<file path="config.mk">
export PLATFORM = ihp-sg13g2
export DESIGN_NAME = regfile_writeback
export DESIGN_NICKNAME = d
export VERILOG_FILES = /design/src/rtl/cpu_pkg.sv /design/src/rtl/wb_fifo.sv /design/src/rtl/regfile_writeback.sv
export SDC_FILE = /design/constraint.sdc
export NUM_CORES = 1
export LEC_CHECK = 0
export BUFFER_PORTS_ARGS = -buffer_cell sg13g2_buf_2
export CORE_AREA = 20 20 225 177
export DETAILED_ROUTE_END_ITERATION = 16
export DIE_AREA = 0 0 245 197
export GPL_TIMING_DRIVEN = 0
export HOLD_SLACK_MARGIN = 0.15
export PLACE_DENSITY = 0.76
export RECOVER_POWER = 25
export SKIP_LAST_GASP = 1
export SLEW_MARGIN = 30
export SYNTH_ARGS = -nofsm -noshare
export SYNTH_HDL_FRONTEND = slang
export SYNTH_SLANG_ARGS = --single-unit
</file>
<file path="constraint.sdc">
create_clock -name clock -period 1.4 [get_ports clock]
set_clock_uncertainty 0.15 [all_clocks]
set_input_delay 0.14 -clock clock [delete_from_list [all_inputs] [get_ports clock]]
set_output_delay 0.14 -clock clock [all_outputs]
set_load 0.05 [all_outputs]
</file>
<file path="src/rtl/cpu_pkg.sv">
// Shared CPU definitions for the register-file writeback path.
//   XLEN       : result / register width
//   NREGS      : number of architectural registers
//   REG_ADDR_W : register address width
//   wb_entry_t : one buffered writeback (destination register + data)
package cpu_pkg;

  localparam int XLEN       = 32;
  localparam int NREGS      = 32;
  localparam int REG_ADDR_W = $clog2(NREGS);

  typedef struct packed {
    logic [REG_ADDR_W-1:0] rd;
    logic [XLEN-1:0]       data;
  } wb_entry_t;

endpackage

</file>
<file path="src/rtl/wb_fifo.sv">
// In-order FIFO of writeback entries.
// Ports:
//   clock, reset       : clock, asynchronous active-high reset
//   push, push_entry   : write push_entry at the tail (ignored while full)
//   pop                : drop the head entry (ignored while empty)
//   head               : current head entry (meaningful only when !empty)
//   full, empty, count : occupancy status
// DEPTH must be a power of two (>= 2) so the pointers wrap naturally.
module wb_fifo
  import cpu_pkg::*;
#(
  parameter int DEPTH = 4
) (
  input  logic                     clock,
  input  logic                     reset,
  input  logic                     push,
  input  wb_entry_t                push_entry,
  input  logic                     pop,
  output wb_entry_t                head,
  output logic                     full,
  output logic                     empty,
  output logic [$clog2(DEPTH):0]   count
);

  localparam int PTR_W = $clog2(DEPTH);
  localparam int CNT_W = PTR_W + 1;

  wb_entry_t        mem_r [DEPTH];
  logic [PTR_W-1:0] wr_ptr_r;
  logic [PTR_W-1:0] rd_ptr_r;
  logic [CNT_W-1:0] count_r;
  logic             push_ok_s;
  logic             pop_ok_s;

  assign full      = (count_r == CNT_W'(DEPTH));
  assign empty     = (count_r == CNT_W'(0));
  assign count     = count_r;
  assign head      = mem_r[rd_ptr_r];
  // A push is refused while full even if a pop happens in the same cycle.
  assign push_ok_s = push && !full;
  assign pop_ok_s  = pop && !empty;

  // Pointer and occupancy tracking
  always_ff @(posedge clock or posedge reset) begin
    if (reset) begin
      wr_ptr_r <= PTR_W'(0);
      rd_ptr_r <= PTR_W'(0);
      count_r  <= CNT_W'(0);
    end else begin
      if (push_ok_s) begin
        wr_ptr_r <= wr_ptr_r + PTR_W'(1);
      end
      if (pop_ok_s) begin
        rd_ptr_r <= rd_ptr_r + PTR_W'(1);
      end
      case ({push_ok_s, pop_ok_s})
        2'b10:   count_r <= count_r + CNT_W'(1);
        2'b01:   count_r <= count_r - CNT_W'(1);
        default: count_r <= count_r;
      endcase
    end
  end

  // Entry storage; contents are don't-care until written, so no reset
  always_ff @(posedge clock) begin
    if (push_ok_s) begin
      mem_r[wr_ptr_r] <= push_entry;
    end
  end

endmodule

</file>
<file path="src/rtl/regfile_writeback.sv">
// Writer side of the register file.
// Collects results from the ALU and the load unit (load has fixed priority),
// buffers them in order and drains one per cycle onto the single register
// file write port. A busy-bit scoreboard tracks pending writes for decode.
// Ports:
//   clock, reset                    : clock, asynchronous active-high reset
//   alu_valid/alu_ready/alu_rd/...  : ALU result handshake
//   lsu_valid/lsu_ready/lsu_rd/...  : load result handshake
//   issue_valid, issue_rd           : decode issued a writer of issue_rd
//   rf_we, rf_rd, rf_wdata          : register file write port
//   busy_mask                       : bit i set while a write to reg i pends
//   fifo_count                      : entries currently buffered
// XLEN/NREGS must match the cpu_pkg values the entry struct is built from.
module regfile_writeback #(
  parameter int XLEN  = cpu_pkg::XLEN,
  parameter int NREGS = cpu_pkg::NREGS,
  parameter int DEPTH = 4
) (
  input  logic                          clock,
  input  logic                          reset,
  input  logic                          alu_valid,
  output logic                          alu_ready,
  input  logic [cpu_pkg::REG_ADDR_W-1:0] alu_rd,
  input  logic [XLEN-1:0]               alu_data,
  input  logic                          lsu_valid,
  output logic                          lsu_ready,
  input  logic [cpu_pkg::REG_ADDR_W-1:0] lsu_rd,
  input  logic [XLEN-1:0]               lsu_data,
  input  logic                          issue_valid,
  input  logic [cpu_pkg::REG_ADDR_W-1:0] issue_rd,
  output logic                          rf_we,
  output logic [cpu_pkg::REG_ADDR_W-1:0] rf_rd,
  output logic [XLEN-1:0]               rf_wdata,
  output logic [NREGS-1:0]              busy_mask,
  output logic [$clog2(DEPTH):0]        fifo_count
);

  import cpu_pkg::*;

  wb_entry_t        push_entry_s;
  wb_entry_t        head_s;
  logic             push_s;
  logic             pop_s;
  logic             full_s;
  logic             empty_s;
  logic [NREGS-1:0] busy_r;
  logic [NREGS-1:0] set_mask_s;
  logic [NREGS-1:0] clr_mask_s;
  logic [NREGS-1:0] busy_next_s;

  wb_fifo #(
    .DEPTH (DEPTH)
  ) u_fifo (
    .clock      (clock),
    .reset      (reset),
    .push       (push_s),
    .push_entry (push_entry_s),
    .pop        (pop_s),
    .head       (head_s),
    .full       (full_s),
    .empty      (empty_s),
    .count      (fifo_count)
  );

  // Enqueue arbitration: load unit wins over the ALU
  always_comb begin
    lsu_ready    = !full_s;
    alu_ready    = !full_s && !lsu_valid;
    push_s       = 1'b0;
    push_entry_s = '0;
    if (lsu_valid && !full_s) begin
      push_s            = 1'b1;
      push_entry_s.rd   = lsu_rd;
      push_entry_s.data = lsu_data;
    end else if (alu_valid && alu_ready) begin
      push_s            = 1'b1;
      push_entry_s.rd   = alu_rd;
      push_entry_s.data = alu_data;
    end else begin
      push_s       = 1'b0;
      push_entry_s = '0;
    end
  end

  // The register file never stalls, so the head drains every non-empty cycle
  assign pop_s = !empty_s;

  // Write port: head drives the port; x0 entries drain silently
  always_comb begin
    rf_we    = 1'b0;
    rf_rd    = REG_ADDR_W'(0);
    rf_wdata = XLEN'(0);
    if (!empty_s) begin
      rf_we    = (head_s.rd != REG_ADDR_W'(0));
      rf_rd    = head_s.rd;
      rf_wdata = head_s.data;
    end else begin
      rf_we    = 1'b0;
      rf_rd    = REG_ADDR_W'(0);
      rf_wdata = XLEN'(0);
    end
  end

  // Scoreboard next state: clear on drain, then set on issue so a same-cycle
  // issue of the draining register stays busy (the newer writer pends)
  always_comb begin
    clr_mask_s  = pop_s ? (NREGS'(1) << head_s.rd) : NREGS'(0);
    set_mask_s  = (issue_valid && (issue_rd != REG_ADDR_W'(0)))
                  ? (NREGS'(1) << issue_rd) : NREGS'(0);
    busy_next_s = ((busy_r & ~clr_mask_s) | set_mask_s) & ~NREGS'(1);
  end

  // Scoreboard register
  always_ff @(posedge clock or posedge reset) begin
    if (reset) begin
      busy_r <= NREGS'(0);
    end else begin
      busy_r <= busy_next_s;
    end
  end

  assign busy_mask = busy_r;

endmodule

</file>
# After elaboration in Yosys (flattened, before gate mapping)
# Memory sizes are Yosys's and may differ from the RTL's.
# Cells that the tools add are included.
[totals] register_bits=38 mem_bits_rw=148 inputBits=84 out_inout_bits=75 elab_cells=41 memories=1
[memory_table] name="u_fifo.mem_r" depth=4 width=37 read_ports=1 rd_ports_with_merged_regs=0 write_ports=1 line="wb_fifo.sv:28" source="wb_entry_t mem_r [DEPTH];"
[op_classes] addsub=4 eq_ne=3 shift=2 n_mux=12 bitwise=3 n_reduce_logical=12
[op_table] operator="$mux W32" n=3
[op_table] operator="$mux W37" n=2
[op_table] operator="$shl A1 B5 Y32 const A" n=2
[op_table] operator="$and A32 B32 Y32" n=1
[op_table] operator="$not A32 Y32" n=1
[op_table] operator="$or A32 B32 Y32" n=1
[op_table] operator="$reduce_bool A5 Y1" n=2
[op_table] operator="$pmux W3 S2" n=1
[op_table] operator="$logic_and A1 B1 Y1" n=5
[op_table] operator="$mux W1" n=5
[op_table] operator="$mux W5" n=1
[op_table] operator="$add A2 B1 Y2 const B" n=2
[op_table] operator="$add A3 B1 Y3 const B" n=1
[op_table] operator="$eq A3 B3 Y1 const B" n=1
[op_table] operator="$logic_not A1 Y1" n=3
[op_table] operator="$logic_not A3 Y1" n=1
[op_table] operator="$sub A3 B1 Y3 const B" n=1
[op_table] operator="$eq A2 B1 Y1 const B" n=1
[op_table] operator="$eq A2 B2 Y1 const B" n=1
[op_table] operator="$reduce_bool A2 Y1" n=1

# Logic depth before layout (Yosys ltp)
# Gate-level depths: netlist of the first run.
[logic_depth] word_depth=9 depth_mapped=8 ltp_nobuf=5

# Hierarchy
# From an unflattened synthesis of the first run, not the netlist that was laid out.
[unflattened] cells_unflattened=731 hier_area_um2=17220.5
[modules_own_cells] mod="wb_fifo" instances=1 cells_each=410 area_each_um2=12851.4 seq_area_each_um2=7593.3
[modules_own_cells] mod="regfile_writeback" instances=1 cells_each=321 area_each_um2=4369.1 seq_area_each_um2=1518.7

# Least setup slack after synthesis of the first run
# No wires, ideal clock.
[synth_path] path_type="flip-flop to flip-flop" startpoint="register u_fifo.count_r[0] (netlist: u_fifo.count[0])" endpoint="memory u_fifo.mem_r[1][10] in the netlist's numbering" setup_ns=0.128 arrival_ns=1.495 required_time_ns=1.122 setup_slack_ns=-0.373 path_stages_with_launch=8 path_buffers=2 period_less_slack_ns=1.773 cell_sequence="dfrbpq_1 -> nor2_1 -> a21oi_1 -> and2_1 -> buf_4 -> buf_2 -> a22oi_1 -> o21ai_1"
[synth_between] elab_chain_cells=9 elab_cells_between_ends=12 classes_between="eq/ne (1); mux (6); reduce/logical (5)"
[synth_lines] item="from (decl)" line="wb_fifo.sv:31" source="logic [CNT_W-1:0] count_r;"
[synth_lines] item="from (signal assigned)" line="wb_fifo.sv:57" source="2'b10: count_r <= count_r + CNT_W'(1);"
[synth_lines] item="from (signal assigned)" line="wb_fifo.sv:58" source="2'b01: count_r <= count_r - CNT_W'(1);"
[synth_lines] item="from (signal assigned)" line="wb_fifo.sv:59" source="default: count_r <= count_r;"
[synth_lines] item="$eq A3 B3 Y1 *" line="wb_fifo.sv:35" source="assign full = (count_r == CNT_W'(DEPTH));"
[synth_lines] item="$logic_not A1 Y1 *" line="regfile_writeback.sv:68" source="alu_ready = !full_s && !lsu_valid;"
[synth_lines] item="$logic_and A1 B1 Y1 *" line="regfile_writeback.sv:68"
[synth_lines] item="via alu_ready" line="regfile_writeback.sv:22" source="output logic alu_ready,"
[synth_lines] item="$logic_and A1 B1 Y1 *" line="regfile_writeback.sv:75" source="end else if (alu_valid && alu_ready) begin"
[synth_lines] item="$mux W1" line="regfile_writeback.sv:75"
[synth_lines] item="$mux W1" line="regfile_writeback.sv:71" source="if (lsu_valid && !full_s) begin"
[synth_lines] item="$logic_and A1 B1 Y1" line="wb_fifo.sv:40" source="assign push_ok_s = push && !full;"
[synth_lines] item="$mux W1" line="wb_fifo.sv:66" source="if (push_ok_s) begin"
[synth_lines] item="$mux W1 (implied by the code)" line="wb_fifo.sv:67" source="mem_r[wr_ptr_r] <= push_entry;"
[synth_lines] item="to (decl)" line="wb_fifo.sv:28"
# Mark *: on every way through the listed nets, which the timed path passes. The rest lies on a longest branch.

# Worst setup path in the final report of the first run
[layout_path] startpoint="register u_fifo.rd_ptr_r[0]" endpoint="register busy_r[24] (netlist: busy_mask[24])"
[layout_between] elab_chain_cells=6
[layout_lines] item="from (decl)" line="wb_fifo.sv:30" source="logic [PTR_W-1:0] rd_ptr_r;"
[layout_lines] item="from (signal assigned)" line="wb_fifo.sv:54" source="rd_ptr_r <= rd_ptr_r + PTR_W'(1);"
[layout_lines] item="$mem_v2 Z4 W37"
[layout_lines] item="$shl A1 B5 Y32" line="regfile_writeback.sv:107" source="clr_mask_s = pop_s ? (NREGS'(1) << head_s.rd) : NREGS'(0);"
[layout_lines] item="$mux W32" line="regfile_writeback.sv:107"
[layout_lines] item="$not A32 Y32" line="regfile_writeback.sv:110" source="busy_next_s = ((busy_r & ~clr_mask_s) | set_mask_s) & ~NREGS'(1);"
[layout_lines] item="$and A32 B32 Y32" line="regfile_writeback.sv:110"
[layout_lines] item="$or A32 B32 Y32" line="regfile_writeback.sv:110"
[layout_lines] item="via busy_next_s[24]" line="regfile_writeback.sv:49" source="logic [NREGS-1:0] busy_next_s;"
[layout_lines] item="to (signal assigned)" line="regfile_writeback.sv:118" source="busy_r <= busy_next_s;"
[layout_lines] item="to (decl)" line="regfile_writeback.sv:46" source="logic [NREGS-1:0] busy_r;"
# The timed path passes the listed nets, and every way through them passes these cells.
# A chain may end at the register's enable or synchronous reset.

==> results of run 1 <==
## metrics by stage
| step | area, um2 | util (%) | std cells | total power [W] |
|---|---|---|---|---|
| after global placement | 18150 | 58.71 | 1102 | 0.01926 |
| after detailed placement | 18590 | 60.12 | 1162 | 0.01981 |
| after global routing | 29150 | 94.28 | 1557 | 0.03595 |
| after floorplan | 16730 | - | 945 | 0.01694 |
| after CTS | 26700 | 86.37 | 1499 | 0.03029 |
| final | 29150 | 94.28 | 1557 | 0.03543 |
## registers in the layout (all words and copies together) (netlist names)
register and flops:
u_fifo.wr_ptr_r 2, u_fifo.count 3, u_fifo.rd_ptr_r 2, u_fifo.mem_r 148, busy_mask 31
## logic make-up after synthesis
group	after synthesis	share of synthesized area [%]
other	2	0.09317
AND/OR/NAND/NOR	246	12.61
multiplexers	37	9.049
AO/OA/AOI/OAI	251	15.07
flip-flops	186	58.49
buffers and inverters	71	4.216
XOR/XNOR	5	0.4659
## worst max-delay path: stages (launching register included)
cell	delay [ps]
sg13g2_dfrbpq_2	190
sg13g2_buf_8	80
sg13g2_buf_16	70
sg13g2_buf_16	80
sg13g2_mux4_1	280
sg13g2_buf_1	180
sg13g2_or2_1	180
sg13g2_buf_1	150
sg13g2_o21ai_1	180
sg13g2_o21ai_1	160
## area by class of cell
class	count	area, um2	area share [%]
repair buffers	564	9429	32.35
multi-input cells	539	6209	21.30
clock inverters	6	32.66	0.1120
flip-flops and latches	186	9121	31.29
plain buffers	60	1747	5.994
inverters	3	16.33	0.05602
clock buffers	50	1511	5.185
tie cells	149	1081	3.710
## per-layer routing
metal	vias to the layer above	share of wire [%]
Metal5	-	1.5
Metal4	119	15
Metal2	5625	45
Metal1	4367	-
Metal3	1315	38
## repair_timing
action | in CTS | in global routing
setup buffers | 84 | 80
endpoints found under the setup margin | 219 | 219
resized for setup | 362 | 220
hold buffers | 203 | 0
pin swaps | 86 | 113
hold endpoints to repair | 183 | 0
## worst min-delay path by stage
stage / startpoint / end / cells after the start
floorplan: u_fifo.mem_r[1][0] / u_fifo.mem_r[1][0] / 2
CTS: busy_mask[24] / busy_mask[24] / 2
global route: u_fifo.mem_r[3][25] / u_fifo.mem_r[3][25] / 2
detailed placement: u_fifo.mem_r[2][23] / u_fifo.mem_r[2][23] / 2
finish: u_fifo.mem_r[2][25] / u_fifo.mem_r[2][25] / 2
global placement: u_fifo.mem_r[0][19] / u_fifo.mem_r[0][19] / 2
## power groups by stage
stage / clock network (W) / logic [W] / registers (W)
after global placement: 0 / 0.00839 / 0.0109
final: 0.00548 / 0.0187 / 0.0112
after CTS: 0.00508 / 0.0144 / 0.0108
after detailed placement: 0 / 0.00888 / 0.0109
after global routing: 0.00559 / 0.0191 / 0.0113
after floorplan: 0 / 0.00562 / 0.0113
## cells in the mapped netlist
cell	number
sg13g2_o21ai_1	211
sg13g2_nand3_1	3
sg13g2_a22oi_1	37
sg13g2_mux4_1	37
sg13g2_and2_1	2
sg13g2_buf_2	39
sg13g2_buf_1	24
sg13g2_a21oi_1	2
sg13g2_buf_16	1
sg13g2_or3_1	1
sg13g2_nand2b_1	17
sg13g2_buf_8	1
sg13g2_nand3b_1	5
sg13g2_tielo	1
sg13g2_nand2_1	160
sg13g2_xnor2_1	3
sg13g2_tiehi	1
sg13g2_a21oi_2	1
sg13g2_nor2_1	7
sg13g2_inv_1	3
sg13g2_xor2_1	2
sg13g2_or2_1	10
sg13g2_buf_4	3
sg13g2_nor3_2	1
sg13g2_nor2b_2	2
sg13g2_dfrbpq_1	186
sg13g2_nor2b_1	38
==> results.sh, run 1 <==
export IMPL_ios=159
export IMPL_grt_antenna_before_repair=0
export IMPL_gpl_final_weighted_congestion=0.5329
export IMPL_setup_repair_after_global_routing_missed_its_margin="true"
export IMPL_fanout_violations=1
export IMPL_grt_start_max_net_pins=17
export IMPL_die_height_um=197
export IMPL_synth_yosys_warnings=1
export IMPL_max_cap_viol_count=0
export IMPL_htree_levels=5
export IMPL_layout_common_cells="211 x sg13g2_o21ai_1, 203 x sg13g2_dlygate4sd3_1, 181 x sg13g2_dfrbpq_1, 161 x sg13g2_buf_2, 148 x sg13g2_tiehi"
export IMPL_layout_cells_most_common="sg13g2_o21ai_1"
export IMPL_status="complete, but fails checks"
export IMPL_tritoncts_num_sinks=186
export IMPL_timing_critical_path_to_type="flop"
export IMPL_vdd_ir_drop_worst_mv=18.47
export IMPL_crit_path_max_fanout=7
export IMPL_postSynthRegisterBits=186
export IMPL_tritoncts_clock_tree="built"
export IMPL_numPortBuffers=157
export IMPL_synth_distinct_cells=27
export IMPL_cp_arrival_ps=1940
export IMPL_starting_density_pct=50.39
export IMPL_finalWorstPathRequiredPeriod_ps=1856
export IMPL_fill_cell_count=459
export IMPL_clk_pin_slew_ps=40
export IMPL_r2r_end="busy_mask[24]"
export IMPL_area_delta_synth_final_pct=87.08
export IMPL_final_hold_viol_count=0
export IMPL_synth_area_leader_cell="sg13g2_dfrbpq_1"
export IMPL_syn_mean_instance_area_um2=19.52
export IMPL_grt_pass1_vias=10080
export IMPL_period_utilization_pct=132.6
export IMPL_n_antenna_cell=0
export IMPL_metal2Wirelength_um=33600
export IMPL_numCtsBuffers=49
export IMPL_netlist_area_um2=15580
export IMPL_netlist_area_leader_share_pct=58.49
export IMPL_postRouteAntennaNets=0
export IMPL_clockRootBuffer="sg13g2_buf_8"
export IMPL_dp_worst_setup_slack_ps=-671.0
export IMPL_static_leakage_power_nw=566.3
export IMPL_wl_metal4_um=11470
export IMPL_num_vias=11430
export IMPL_grt_first_pass_wirelength_um=84330
export IMPL_die_area_um2=48270
export IMPL_kind_of_critical_path="reg2reg"
export IMPL_critPathLaunchType="flop"
export IMPL_r2r_setup_slack_ps=-460
export IMPL_setup_violations=218
export IMPL_pwr_share_comb_pct=52.9
export IMPL_routed_via_density=7.338
export IMPL_clk_path_buf_depth=3
export IMPL_metal3RoutedLength_um=28340
export IMPL_cell_internal_pwr_w=0.02358
export IMPL_maxClockFrequency_mhz=538.9
export IMPL_power_share_clock_pct=15.5
export IMPL_timing_hold_ws_ps=150.9
export IMPL_grtUsagemetal2_pct=40.27
export IMPL_grt_busiest_layer="Metal2"
export IMPL_synth_sequential_area_ratio_pct=58.49
export IMPL_net_switching_fraction_of_the_power_pct=33.45
export IMPL_power_density_cell_area_nw_per_um2=1215
export IMPL_grt_util_metal3_pct=22.23
export IMPL_setup_tns_ps=-47380
export IMPL_maxSlewViolCount=0
export IMPL_globalRoutemetal4Util_pct=2.267
export IMPL_core_area_um2=30920
export IMPL_drt_iter0_markers=1944
export IMPL_post_route_cells_drive_above_1_share_pct=33.14
export IMPL_tapcell_count=0
export IMPL_seq_power_share_pct=31.7
export IMPL_die_x_um=245
export IMPL_worstMarginPinSlew_ps=320.7
export IMPL_global_route_overflow_total=0
export IMPL_timing_rr_start="u_fifo.rd_ptr_r[0]"
export IMPL_max_slew_margin_pct=87.21
export IMPL_worst_r2r_path_depth=9
export IMPL_wirelength_um=74500
export IMPL_critPathLaunch="u_fifo.rd_ptr_r[0]"
export IMPL_num_rows=40
export IMPL_grt_use_total_pct=15.61
export IMPL_worst_skew_pair_late_latency_ps=390
export IMPL_worstHoldPathType="reg2reg"
export IMPL_critical_path_capture_point="busy_mask[24]"
export IMPL_post_synth_inst_count=798
export IMPL_power_switching_w=0.01185
export IMPL_synth_top_cells_by_area="sg13g2_dfrbpq_1 58%, sg13g2_o21ai_1 12%, sg13g2_mux4_1 9.0%"
export IMPL_worst_ep_required_time_ps=1480
export IMPL_failed_checks="fanout limit, setup timing"
export IMPL_layout_nets=1636
export IMPL_setup_ws_ps=-455.7
export IMPL_drcViolationCount=0
export IMPL_hpwlAfterDp_um=29210
export IMPL_drtPass1Iterations=5
export IMPL_detail_route_wl_per_cell_um=47.85
Power figures use the tool's default switching activity.
==> run 2, diff against run 1 <==
CORE_AREA = 20 20 255 200   (was 20 20 225 177)
DIE_AREA = 0 0 275 220   (was 0 0 245 197)
PLACE_DENSITY = 0.6   (was 0.76)
==> results.sh, run 2 (synthesis gave the netlist of run 1 again) <==
export IMPL_starting_density_pct=38.17
export IMPL_tapcell_count=0
export IMPL_worstPathCellList="buf_8 -> buf_16 -> buf_16 -> mux4_1 -> buf_8 -> buf_8 -> buf_2 -> buf_8 -> buf_8 -> buf_8 -> nand3b_1 -> buf_4 -> o21ai_1 -> o21ai_1"
export IMPL_worst_skew_pair_late_latency_ps=380
export IMPL_timing_critical_path_to_type="flop"
export IMPL_setup_ws_ps=-471.6
export IMPL_die_x_um=275
export IMPL_multiInputGateArea_um2=6238
export IMPL_hpwlAfterDp_um=30230
export IMPL_worst_r2r_path_depth=14
export IMPL_clockRootBuffer="sg13g2_buf_8"
export IMPL_crit_path_max_fanout=6
export IMPL_timing_hold_ws_ps=144.3
export IMPL_grt_first_pass_wirelength_um=73530
export IMPL_postRouteAntennaNets=0
export IMPL_period_utilization_pct=133.7
export IMPL_fill_cell_count=1441
export IMPL_cp_arrival_ps=1970
export IMPL_grt_pass1_vias=9478
export IMPL_worstHoldPathType="reg2reg"
export IMPL_whs_path_depth=2
export IMPL_critPathLaunch="u_fifo.rd_ptr_r[0]"
export IMPL_detail_route_wl_per_cell_um=35.89
export IMPL_ios=159
export IMPL_worst_ep_required_time_ps=1500
export IMPL_die_height_um=220
export IMPL_timing_rr_start="u_fifo.rd_ptr_r[0]"
export IMPL_final_hold_viol_count=0
export IMPL_htree_levels=5
export IMPL_core_area_um2=40810
export IMPL_worstMarginPinSlew_ps=314.7
export IMPL_post_route_cells_drive_above_1_share_pct=33.96
export IMPL_fanout_violations=1
export IMPL_area_delta_synth_final_pct=92.99
export IMPL_max_cap_viol_count=0
export IMPL_finalWorstPathRequiredPeriod_ps=1872
export IMPL_layout_common_cells="226 x sg13g2_dlygate4sd3_1, 211 x sg13g2_o21ai_1, 182 x sg13g2_dfrbpq_1, 162 x sg13g2_buf_2, 148 x sg13g2_tiehi"
export IMPL_n_antenna_cell=0
export IMPL_grt_start_max_net_pins=17
export IMPL_die_area_um2=60500
export IMPL_crit_top_cell="sg13g2_buf_8"
export IMPL_kind_of_critical_path="reg2reg"
export IMPL_numPortBuffers=157
export IMPL_gpl_final_weighted_congestion=0.5328
export IMPL_regMostFlops="u_fifo.mem_r"
export IMPL_numCtsBuffers=49
export IMPL_vdd_ir_drop_worst_mv=22.02
export IMPL_grt_use_total_pct=10.64
export IMPL_cpLargestDelayFamily="buffers and inverters"
export IMPL_drtPass1Iterations=4
export IMPL_grt_antenna_before_repair=0
export IMPL_clk_path_buf_depth=3
export IMPL_tritoncts_clock_tree="built"
export IMPL_power_density_cell_area_nw_per_um2=1161
export IMPL_maxSlewViolCount=0
export IMPL_holdCritStartpoint="u_fifo.mem_r[2][18]"
export IMPL_routed_via_density=6.066
export IMPL_num_vias=9682
export IMPL_timing_critical_path_slowest_cell_delay_ps=270
export IMPL_seqCellArea_um2=9119
export IMPL_maxClockFrequency_mhz=534.3
export IMPL_layout_nets=1675
export IMPL_largest_register_ff_count=148
export IMPL_clk_pin_slew_ps=30
export IMPL_global_route_overflow_total=0
export IMPL_static_leakage_power_nw=1098
export IMPL_num_rows=46
export IMPL_drcViolationCount=0
export IMPL_worst_path_buf_inv=10
export IMPL_status="complete, but fails checks"
export IMPL_setup_violations=219
export IMPL_drt_iter0_markers=683
export IMPL_max_slew_margin_pct=87.45
export IMPL_wirelength_um=57290
export IMPL_layout_cells_most_common="sg13g2_dlygate4sd3_1"
export IMPL_setup_repair_after_global_routing_missed_its_margin="true"
export IMPL_cts_hold_buffers=226
export IMPL_critPathLaunchType="flop"
export IMPL_worst_path_max_delay_cell="sg13g2_mux4_1"
export IMPL_post_layout_total_power_w=0.03491
export IMPL_failed_checks="fanout limit, setup timing"
export IMPL_worstSetupPathDepth=14
export IMPL_tritoncts_num_sinks=186
run 2: cell count changes in the layout (fill, tap and decap cells not counted), moves of 5 or more:
cell and delta:
sg13g2_buf_16 +7, sg13g2_nand2_1 -6, sg13g2_nand2_2 +6, sg13g2_buf_8 +5
sg13g2_dlygate4sd3_1 +23, sg13g2_buf_4 +7
run 2: worst register-to-register path: stages, from the launching register on:
cell and delay (ps):
sg13g2_dfrbpq_1 180, sg13g2_buf_8 90, sg13g2_buf_16 80, sg13g2_buf_16 70, sg13g2_mux4_1 270, sg13g2_buf_8 110
sg13g2_buf_8 70, sg13g2_buf_2 70, sg13g2_buf_8 70, sg13g2_buf_8 60, sg13g2_buf_8 70, sg13g2_nand3b_1 100
sg13g2_buf_4 120, sg13g2_o21ai_1 140, sg13g2_o21ai_1 80
run 2: what timing repair did:
item | 4_1_cts | 5_1_grt
setup endpoints to repair | 219 | 220
hold endpoints to repair | 183 | 1
setup buffers | 129 | 55
gates resized for setup | 424 | 193
pin swaps | 91 | 83
run 2: through the flow:
stage	worst slack (ps)	std cells	util (%)	cell area, um2	setup TNS [ps]
after floorplan	-85.67	945	-	16730	-739.0
after global placement	-455.3	1102	44.48	18150	-23100
after detailed placement	-730.3	1161	45.53	18580	-90530
after CTS	-389.0	1566	69.34	28300	-45590
after global routing	-515.5	1596	73.67	30070	-70920
final	-471.6	1596	73.67	30070	-52530
run 2: cell type report:
cell class / instances / area share (%)
Clock buffer: 50 / 5.027
Sequential cell: 186 / 30.33
Clock inverter: 6 / 0.1086
Timing Repair Buffer: 606 / 34.79
Buffer: 57 / 5.352
Tie cell: 149 / 3.596
Multi-Input combinational cell: 539 / 20.75
Inverter: 3 / 0.05431
run 2: power by group:
group | total (W) | internal, W | switching (W)
Sequential | 0.0109 | 0.0102 | 0.000766
Combinational | 0.0187 | 0.0108 | 0.00790
Clock | 0.00526 | 0.00342 | 0.00184
Total | 0.0349 | 0.0244 | 0.0105
run 2: path summary, 6_finish.rpt:
| check | end | slack [ps] |
|---|---|---|
| min | u_fifo.mem_r[2][18] | 140 |
| min in group asynchronous | busy_mask[23] | 530 |
| max in group asynchronous | busy_mask[16] | 190 |
| min reg2reg | u_fifo.mem_r[2][18] | 140 |
| max reg2reg | busy_mask[11] | -470 |
| max | busy_mask[11] | -470 |
run 2: layer usage:
| layer | track usage (%) | wire length, um | vias up |
|---|---|---|---|
| Metal1 | - | - | 4437 |
| Metal2 | 26.64 | 29200 | 4618 |
| Metal3 | 16.80 | 23270 | 600 |
| Metal4 | 0.2583 | 4507 | 27 |
| Metal5 | 0 | 310 | - |
